`src/rtl/divide.sv`:
```
// Sequential signed fixed-point divider: result = a/b with FRAC_W fractional bits,
// restoring shift-subtract, one quotient bit per cycle. Define DIVIDE_ROUND_EN for half-up rounding.
module divide #(
  parameter int DATA_W = 16,
  parameter int FRAC_W = 14
) (
  input  logic                     i_clk,
  input  logic                     i_rst,
  input  logic signed [DATA_W-1:0] a,
  input  logic signed [DATA_W-1:0] b,
  input  logic                     en,
  output logic                     fin,
  output logic signed [DATA_W-1:0] result
);

  localparam int MAG_W = DATA_W + 1;
  localparam int REM_W = MAG_W + 1;
  localparam int QW    = DATA_W + FRAC_W;
  localparam int CNT_W = $clog2(QW + 1);

  localparam logic [CNT_W-1:0] LAST_ITER = CNT_W'(QW);
  localparam logic [QW:0]      POS_LIM   = (QW+1)'((64'd1 << (DATA_W-1)) - 64'd1);
  localparam logic [QW:0]      NEG_LIM   = (QW+1)'(64'd1 << (DATA_W-1));

  typedef enum logic [1:0] {
    IDLE = 2'd0,
    CALC = 2'd1,
    DONE = 2'd2
  } state_t;

  state_t           state;
  logic             neg;
  logic [MAG_W-1:0] b_mag;
  logic [REM_W-1:0] rem;
  logic [QW-1:0]    quo;
  logic [CNT_W-1:0] count;

  // Operand magnitudes are one bit wider than the inputs so |-2^(DATA_W-1)| fits.
  logic signed [MAG_W-1:0] a_ext, b_ext;
  logic [MAG_W-1:0]        a_mag, b_mag_in;

  always_comb begin
    a_ext    = {a[DATA_W-1], a};
    b_ext    = {b[DATA_W-1], b};
    a_mag    = a_ext[MAG_W-1] ? MAG_W'(-a_ext) : MAG_W'(a_ext);
    b_mag_in = b_ext[MAG_W-1] ? MAG_W'(-b_ext) : MAG_W'(b_ext);
  end

  // One restoring step: bring down the next dividend bit, subtract if it fits.
  logic [REM_W-1:0] rem_shift, b_wide, rem_next;
  logic             fits;
  logic [QW-1:0]    quo_next;

  always_comb begin
    rem_shift = {rem[REM_W-2:0], quo[QW-1]};
    b_wide    = REM_W'(b_mag);
    fits      = (rem_shift >= b_wide);
    rem_next  = fits ? (rem_shift - b_wide) : rem_shift;
    quo_next  = {quo[QW-2:0], fits};
  end

  // Final magnitude, optional rounding, then sign and saturation.
  logic                    round_up;
  logic [QW:0]             mag_final;
  logic signed [DATA_W-1:0] result_next;

  always_comb begin
`ifdef DIVIDE_ROUND_EN
    round_up = ({rem, 1'b0} >= (REM_W+1)'(b_mag));
`else
    round_up = 1'b0;
`endif
    mag_final = {1'b0, quo} + (QW+1)'(round_up);
    if (!neg) begin
      if (mag_final > POS_LIM)
        result_next = DATA_W'(POS_LIM);
      else
        result_next = DATA_W'(mag_final);
    end else begin
      if (mag_final > NEG_LIM)
        result_next = DATA_W'(NEG_LIM);
      else
        result_next = -DATA_W'(mag_final);
    end
  end

  // NOTE: state registers use non-blocking assignments so every flop samples
  // pre-edge values; blocking here would create order-dependent simulation races.
  always_ff @(posedge i_clk or posedge i_rst) begin
    if (i_rst) begin
      state  <= IDLE;
      neg    <= 1'b0;
      b_mag  <= '0;
      rem    <= '0;
      quo    <= '0;
      count  <= '0;
      fin    <= 1'b0;
      result <= '0;
    end else begin
      fin <= 1'b0;
      case (state)
        IDLE: begin
          if (en) begin
            neg   <= a[DATA_W-1] ^ b[DATA_W-1];
            b_mag <= b_mag_in;
            rem   <= '0;
            quo   <= QW'({a_mag, {FRAC_W{1'b0}}});
            count <= '0;
            state <= CALC;
          end
        end
        CALC: begin
          // QW iteration cycles, then one finalize cycle that loads result.
          if (count != LAST_ITER) begin
            rem   <= rem_next;
            quo   <= quo_next;
            count <= count + CNT_W'(1);
          end else begin
            result <= result_next;
            fin    <= 1'b1;
            state  <= DONE;
          end
        end
        DONE: begin
          state <= IDLE;
        end
        default: begin
          state <= IDLE;
        end
      endcase
    end
  end

endmodule

```
`config.mk`:
```
export PLATFORM = ihp-sg13g2
export DESIGN_NAME = divide
export DESIGN_NICKNAME = d
export VERILOG_FILES = /design/src/rtl/divide.sv
export SDC_FILE = /design/constraint.sdc
export NUM_CORES = 1
export LEC_CHECK = 0
export ABC_AREA = 1
export BUFFER_PORTS_ARGS = -buffer_cell sg13g2_buf_1
export CAP_MARGIN = 0
export CELL_PAD_IN_SITES_DETAIL_PLACEMENT = 0
export CELL_PAD_IN_SITES_GLOBAL_PLACEMENT = 2
export CORE_ASPECT_RATIO = 0.7
export CORE_UTILIZATION = 41
export DETAILED_ROUTE_END_ITERATION = 8
export MAX_ROUTING_LAYER = Metal4
export PLACE_DENSITY_LB_ADDON = 0.1
export SYNTH_ARGS = -nofsm -noshare
export SYNTH_HDL_FRONTEND = slang
export SYNTH_SLANG_ARGS = --single-unit
```
`constraint.sdc`:
```
create_clock -name i_clk -period 6.3 [get_ports i_clk]
set_clock_uncertainty 0.2 [all_clocks]
set_input_delay 0.63 -clock i_clk [delete_from_list [all_inputs] [get_ports i_clk]]
set_output_delay 0.63 -clock i_clk [all_outputs]
set_load 0.02 [all_outputs]
```
==> results of run 1 <==
-- per-stage QoR --
stage / util, % / power, mW / instance area, um2 / hold WS (ns) / cells
after floorplan: - / 2.06 / 9800 / 0.0781 / 713
after global placement: 44.0 / 2.23 / 10100 / 0.0856 / 776
after detailed placement: 44.0 / 2.24 / 10100 / 0.0887 / 776
after CTS: 47.4 / 2.81 / 10900 / 0.0978 / 801
after global routing: 47.4 / 3.00 / 10900 / 0.114 / 801
final: 47.4 / 2.80 / 10900 / 0.0943 / 801
-- worst max-delay path: cells and delay by family, from the launching register on --
kind	cells	cell delay (ns)
flops	1	0.23
compound gates	1	0.15
simple gates	22	1.62
buf+inv	2	0.47
-- power breakdown --
group          switching (mW)  total, mW  internal, mW
Clock                   0.181      0.566         0.384
Sequential              0.145       1.27          1.13
Combinational           0.561      0.957         0.396
Total                   0.887       2.80          1.91
-- kinds of logic (layout without fill, tap and decap cells) --
kind of cell,count (synthesis),in the layout
flops,88,88
buf+inv,133,221
simple gates,292,292
compound gates,175,175
xor+xnor,25,25
-- layer usage --
layer,track usage (%),vias to the layer above,routed length [um]
Metal5,-,-,0
Metal4,0,0,206
Metal3,13.2,52,9580
Metal2,15.9,2152,8940
Metal1,-,2571,-
-- synthesized netlist by cell type (all sizes together) (9+ instances only) --
master | count | area, um2
a22oi | 32 | 347
nand3 | 43 | 390
xnor2 | 18 | 261
nand2 | 143 | 1110
a21oi | 66 | 653
inv | 97 | 537
nor2 | 52 | 435
o21ai | 75 | 680
nor3 | 9 | 81.6
dfrbpq | 88 | 4310
buf | 36 | 408
nand2b | 26 | 236
-- registers in the layout, summed over array words and instances, names as in the netlist --
name,count
result,16
quo,30
state,2
neg,1
b_mag,16
fin,1
count,5
rem,17
-- worst paths after layout --
kind / from / endpoint / slack [ns] / cells past startpoint
max: rem[0]$_DFFE_PP0P_ / rem[0]$_DFFE_PP0P_ / 3.52 / 25
min: result[0]$_DFFE_PP0P_ / result[0]$_DFFE_PP0P_ / 0.09 / 2
max reg2reg: rem[0]$_DFFE_PP0P_ / rem[0]$_DFFE_PP0P_ / 3.52 / 25
min reg2reg: result[0]$_DFFE_PP0P_ / result[0]$_DFFE_PP0P_ / 0.09 / 2
max in group asynchronous: i_rst / quo[29]$_DFFE_PP0P_ / 4.81 / 5
min in group asynchronous: i_rst / quo[2]$_DFFE_PP0P_ / 0.38 / 2
-- final cells by class --
cell class	instances	area, um2
fill	1414	12100
timing repair buffer	99	719
sequential	88	4310
clock buffer	17	749
clock inverter	8	43.5
inverter	97	537
multi-input combinational	492	4540
==> qor.csv, run 1 <==
stage,metric,value,unit
outcome,outcome,"finished, violations left",
outcome,violated checks,max-fanout violations,
synth,Mapped Cells,713,
power_and_ir_drop,peak supply drop,0.00516,V
timing,max-slew violations,0,
floorplanning,tap cell count,0,
cts,clk sink count,88,
routing,vias,4775,
routing,Initial DRT Pass Iterations,4,
synth,XOR/XNOR Fraction of Synth Area,3.70,%
grt,vias in the first global route,4986,
grt,first-pass GRT wire length,30.4,mm
synth,Simple-Gate Fraction of Synth Area,25.2,%
timing,worst slew margin relative to its limit,89.1,%
synth,post-synthesis cell type count,29,
grt,largest net degree at the start of global routing,17,
power_and_ir_drop,P_leak,807,nW
place,port buffer count,51,
critical_path,"Top cell by count, worst path",nand2_2,
cts,htree depth,4,
timing,minimum clock period,2.78,ns
final_layout,"commonest non-fill, non-tap cell in the layout",nand2_1,
timing,slew at the pin closest to its max-slew limit,0.274,ns
timing,setup TNS,0,ns
power_and_ir_drop,PwrDens,256,nW/um2
grt,GR Util All Layers,10.0,%
timing,max-fanout violation count,1,
critical_path,Worst setup SP type,flop,
critical_path,slowest CP cell,buf_1,
grt,total gr overflow,0,
timing,unrepaired setup endpoints after global routing,no,
critical_path,critical path arrival,2.75,ns
floorplanning,Core Rows,33,
synth,#FFs+latches synth,88,
synth,Synth Cell Area,9800,um2
routing,Routed wire per std cell,23.4,um
cts,CTS tree,built,
floorplanning,Die W,220,um
timing,fmax,359,MHz
floorplanning,Initial Util,42.6,%
timing,"Hold Vio Cnt, Final",0,
synth,synth warn,1,
timing,fin crit share,44.2,%
cts,worst skew pair latency,0.31,ns
cts,CTS Hold Bufs,0,
routing,routed wire length,18.7,mm
final_layout,share of cells above drive strength 1,8.36,%
final_layout,P&R area growth vs syn,11.3,%
cts,CTS Buf Count,17,
synth,largest family of logic cells by synthesized area,simple AND/OR/NAND/NOR gates,
synth,prevailing post-synth register cell,dfrbpq_1,
run,number of max-cap violations,0,
critical_path,CP endpoint kind,flop,
synth,Mean Syn Cell Area,13.7,um2
floorplanning,DIE AREA,36100,um2
critical_path,WS Path Type,reg -> reg,
cts,post-CTS sizing,0,
synth,"Net Count, Synth",748,
critical_path,crit-path max FO,8,
final_layout,ANT cells,0,
routing,Vias/cell,5.96,
cts,CTS root buffer,buf_8,
timing,setup ws final,3.52,ns
cts,"Reg clk slew, reported paths",0.03,ns
timing,endpoints failing setup,0,
place,DP Wirelength,14.7,mm
critical_path,CP peak stage delay,0.25,ns
synth,mux share of post-synthesis cell area,0,%
floorplanning,area of the core,23000,um2
place,"worst slack, placed",3.54,ns
cts,Post-CTS Setup Repair Bufs,0,
final_layout,Final nets,830,
routing,DRC errors left,0,
floorplanning,# IOs,52,
min_path,HP Class,reg -> reg,
synth,"Seq/Total Area, Yosys",44.0,%
synth,Compound-Gate Fraction of Synth Area,17.4,%
place,Final Wtd Congestion,0.589,
grt,initial antenna violation count,0,
critical_path,Critical Path RT,6.27,ns
final_layout,most frequent cells in the layout,"nand2_1 (122), inv_1 (102), buf_1 (99)",
routing,Final ANT Viol Nets,0,
floorplanning,Die Y,164,um
cts,Max Root-Sink Buffers,2,
routing,DRT iter0 DRCs,162,
No activity file was read; power rests on OpenSTA's default activity.
==> run 2: changes to the inputs <==
CORE_UTILIZATION = 35   (was 41)
clock period = 2.45 ns   (was 6.3 ns; I/O delays follow)
==> qor.csv, run 2 (synthesized netlist as in run 1, its figures left out) <==
stage,metric,value,unit,change
outcome,outcome,"finished, violations left",,unchanged
outcome,violated checks,max-fanout violations,,unchanged
grt,Metal2 Use GR,14.4,%,was 15.9%
run,number of max-cap violations,0,,unchanged
critical_path,slowest CP cell,dfrbpq_2,,was buf_1
routing,Routed wire per std cell,23.6,um,was 23.4 um
grt,GRT busiest layer,Metal2,,unchanged
timing,unrepaired setup endpoints after global routing,yes,,was no
final_layout,share of cells above drive strength 1,10.4,%,was 8.36%
grt,grt Metal4 use,0,%,unchanged
cts,worst skew pair latency,0.30,ns,was 0.31 ns
critical_path,CP Buf/Inv Count,3,,was 2
final_layout,biggest regs,"quo: 30 flops, rem: 17 flops",,unchanged
timing,max-slew violations,0,,unchanged
critical_path,Worst path top cell family by delay,simple AND/OR/NAND/NOR gates,,unchanged
floorplanning,tap cell count,0,,unchanged
critical_path,RR Endpoint,rem[11]$_DFFE_PP0P_,,was rem[0]$_DFFE_PP0P_
timing,minimum clock period,2.39,ns,was 2.78 ns
power_and_ir_drop,P_leak,1030,nW,was 807 nW
floorplanning,# IOs,52,,unchanged
critical_path,crit-path max FO,8,,unchanged
routing,Vias/cell,5.74,,was 5.96
cts,CTS root buffer,buf_8,,unchanged
min_path,Hold Crit Depth,4,,was 2
critical_path,CP peak stage delay,0.18,ns,was 0.25 ns
timing,"Hold Vio Cnt, Final",0,,unchanged
grt,largest net degree at the start of global routing,17,,unchanged
critical_path,"Top cell by count, worst path",nand2_2,,unchanged
critical_path,CP endpoint kind,flop,,unchanged
routing,Initial DRT Pass Iterations,4,,unchanged
final_layout,Reg with most FFs,quo,,unchanged
final_layout,Final nets,878,,was 830
grt,initial antenna violation count,0,,unchanged
critical_path,critical path arrival,2.38,ns,was 2.75 ns
timing,slew at the pin closest to its max-slew limit,0.366,ns,was 0.274 ns
floorplanning,Core Rows,36,,was 33
routing,routed wire length,20.0,mm,was 18.7 mm
min_path,Hold Path Sink,quo[23]$_DFFE_PP0P_,,was result[0]$_DFFE_PP0P_
critical_path,WS Path Type,reg -> reg,,unchanged
timing,max-fanout violation count,1,,unchanged
grt,grt Metal3 use,12.2,%,was 13.2%
final_layout,"commonest non-fill, non-tap cell in the layout",buf_1,,was nand2_1
place,DP Wirelength,15.5,mm,was 14.7 mm
timing,worst slew margin relative to its limit,85.4,%,was 89.1%
cts,Max Root-Sink Buffers,2,,unchanged
grt,total gr overflow,0,,unchanged
final_layout,most frequent cells in the layout,"buf_1 (125), nand2_1 (119), inv_1 (99)",,"was nand2_1 (122), inv_1 (102), buf_1 (99)"
routing,DRC errors left,0,,unchanged
routing,vias,4873,,was 4775
timing,setup TNS,0,ns,unchanged
routing,Final ANT Viol Nets,0,,unchanged
critical_path,worst r2r src,b_mag[1]$_DFFE_PP0P_,,was rem[0]$_DFFE_PP0P_
critical_path,Worst setup SP type,flop,,unchanged
final_layout,Post-Route Utilization,42.4,%,was 47.4%
final_layout,flip-flop count of the largest register after layout,30,,unchanged
routing,DRT iter0 DRCs,159,,was 162
cts,CTS tree,built,,unchanged
cts,clk sink count,88,,unchanged
cts,CTS Buf Count,17,,unchanged
grt,GR Util All Layers,9.12,%,was 10.0%
place,Final Wtd Congestion,0.572,,was 0.589
grt,vias in the first global route,5173,,was 4986
floorplanning,DIE AREA,41100,um2,was 36100 um2
floorplanning,area of the core,27200,um2,was 23000 um2
place,port buffer count,51,,unchanged
final_layout,ANT cells,0,,unchanged
critical_path,flop2flop setup slack,0.06,ns,was 3.52 ns
power_and_ir_drop,peak supply drop,0.0113,V,was 0.00516 V
floorplanning,Initial Util,36.1,%,was 42.6%
critical_path,Critical Path RT,2.43,ns,was 6.27 ns
power_and_ir_drop,PwrDens,643,nW/um2,was 256 nW/um2
cts,htree depth,4,,unchanged
min_path,HP Class,in -> reg,,was reg -> reg
timing,fin crit share,97.6,%,was 44.2%
grt,first-pass GRT wire length,31.8,mm,was 30.4 mm
final_layout,P&R area growth vs syn,17.5,%,was 11.3%
timing,endpoints failing setup,0,,unchanged
timing,fmax,418,MHz,was 359 MHz
floorplanning,Die Y,175,um,was 164 um
min_path,Hold Startpoint,a[9],,was result[0]$_DFFE_PP0P_
critical_path,r2r worst-path depth,26,,was 25
floorplanning,Die W,235,um,was 220 um
cts,"Reg clk slew, reported paths",0.03,ns,about the same
==> run 2: cell count changes in the layout (fill, tap and decap cells not counted), moves of 4 or more <==
cell,before,now
buf_1,99,125
dlygate4sd3_1,0,16
dfrbpq_1,88,83
dfrbpq_2,0,5
buf_8,1,5
==> run 2: routing by layer <==
layer | routed length, um | share of wire [%]
Metal2 | 9750 | 49
Metal3 | 10100 | 50
Metal4 | 181 | 0.90
Metal5 | 0 | 0
==> run 2: tightest hold or removal path: cells and delay by family <==
| kind | cells | cell delay [ns] |
|---|---|---|
| compound gates | 2 | 0.12 |
| buf+inv | 1 | 0.08 |
| simple gates | 1 | 0.04 |
==> run 2: timing repair <==
action	4_1_cts	5_1_grt
endpoints found under the hold margin	15	1
setup buffers	0	19
resized for setup	0	15
setup endpoints to repair	0	34
hold buffers	15	1
==> run 2: how the worst max path moves through the flow <==
stage / startpoint / slack, ns / cells after the start / end
5_1_grt: b_mag[1]$_DFFE_PP0P_ / -0.11 / 26 / rem[3]$_DFFE_PP0P_
6_report: b_mag[1]$_DFFE_PP0P_ / 0.06 / 26 / rem[11]$_DFFE_PP0P_
2_1_floorplan: i_rst / 0.28 / 1 / b_mag[0]$_DFFE_PP0P_
3_3_place_gp: b_mag[0]$_DFFE_PP0P_ / 0.10 / 26 / rem[3]$_DFFE_PP0P_
4_1_cts: b[0] / 0.02 / 16 / b_mag[14]$_DFFE_PP0P_
3_5_place_dp: b_mag[0]$_DFFE_PP0P_ / 0.06 / 26 / rem[3]$_DFFE_PP0P_
==> run 2: where the power goes <==
part	switching [mW]	internal [mW]
Clock	0.465	0.986
Combinational	1.53	1.15
Sequential	0.353	2.91
==> run 2: cell type report <==
cell class / instances / area [um2]
fill: 1755 / 15700
clock inverter: 8 / 43.5
timing repair buffer: 147 / 1280
multi-input combinational: 492 / 4580
inverter: 97 / 543
sequential: 88 / 4320
clock buffer: 17 / 749
==> run 2: stage by stage <==
| step | total power [mW] | hold slack, ns | worst slack, ns | cell area (um2) | std cells |
|---|---|---|---|---|---|
| detailed placement | 5.86 | 0.0865 | 0.0554 | 10300 | 789 |
| CTS | 7.36 | 0.00501 | 0.0240 | 11300 | 829 |
| finish | 7.40 | 0.0266 | 0.0589 | 11500 | 849 |
| global placement | 5.84 | 0.0833 | 0.101 | 10300 | 789 |
| global route | 7.93 | 0.0136 | -0.106 | 11500 | 849 |
| floorplan | 5.28 | 0.0781 | 0.276 | 9800 | 713 |
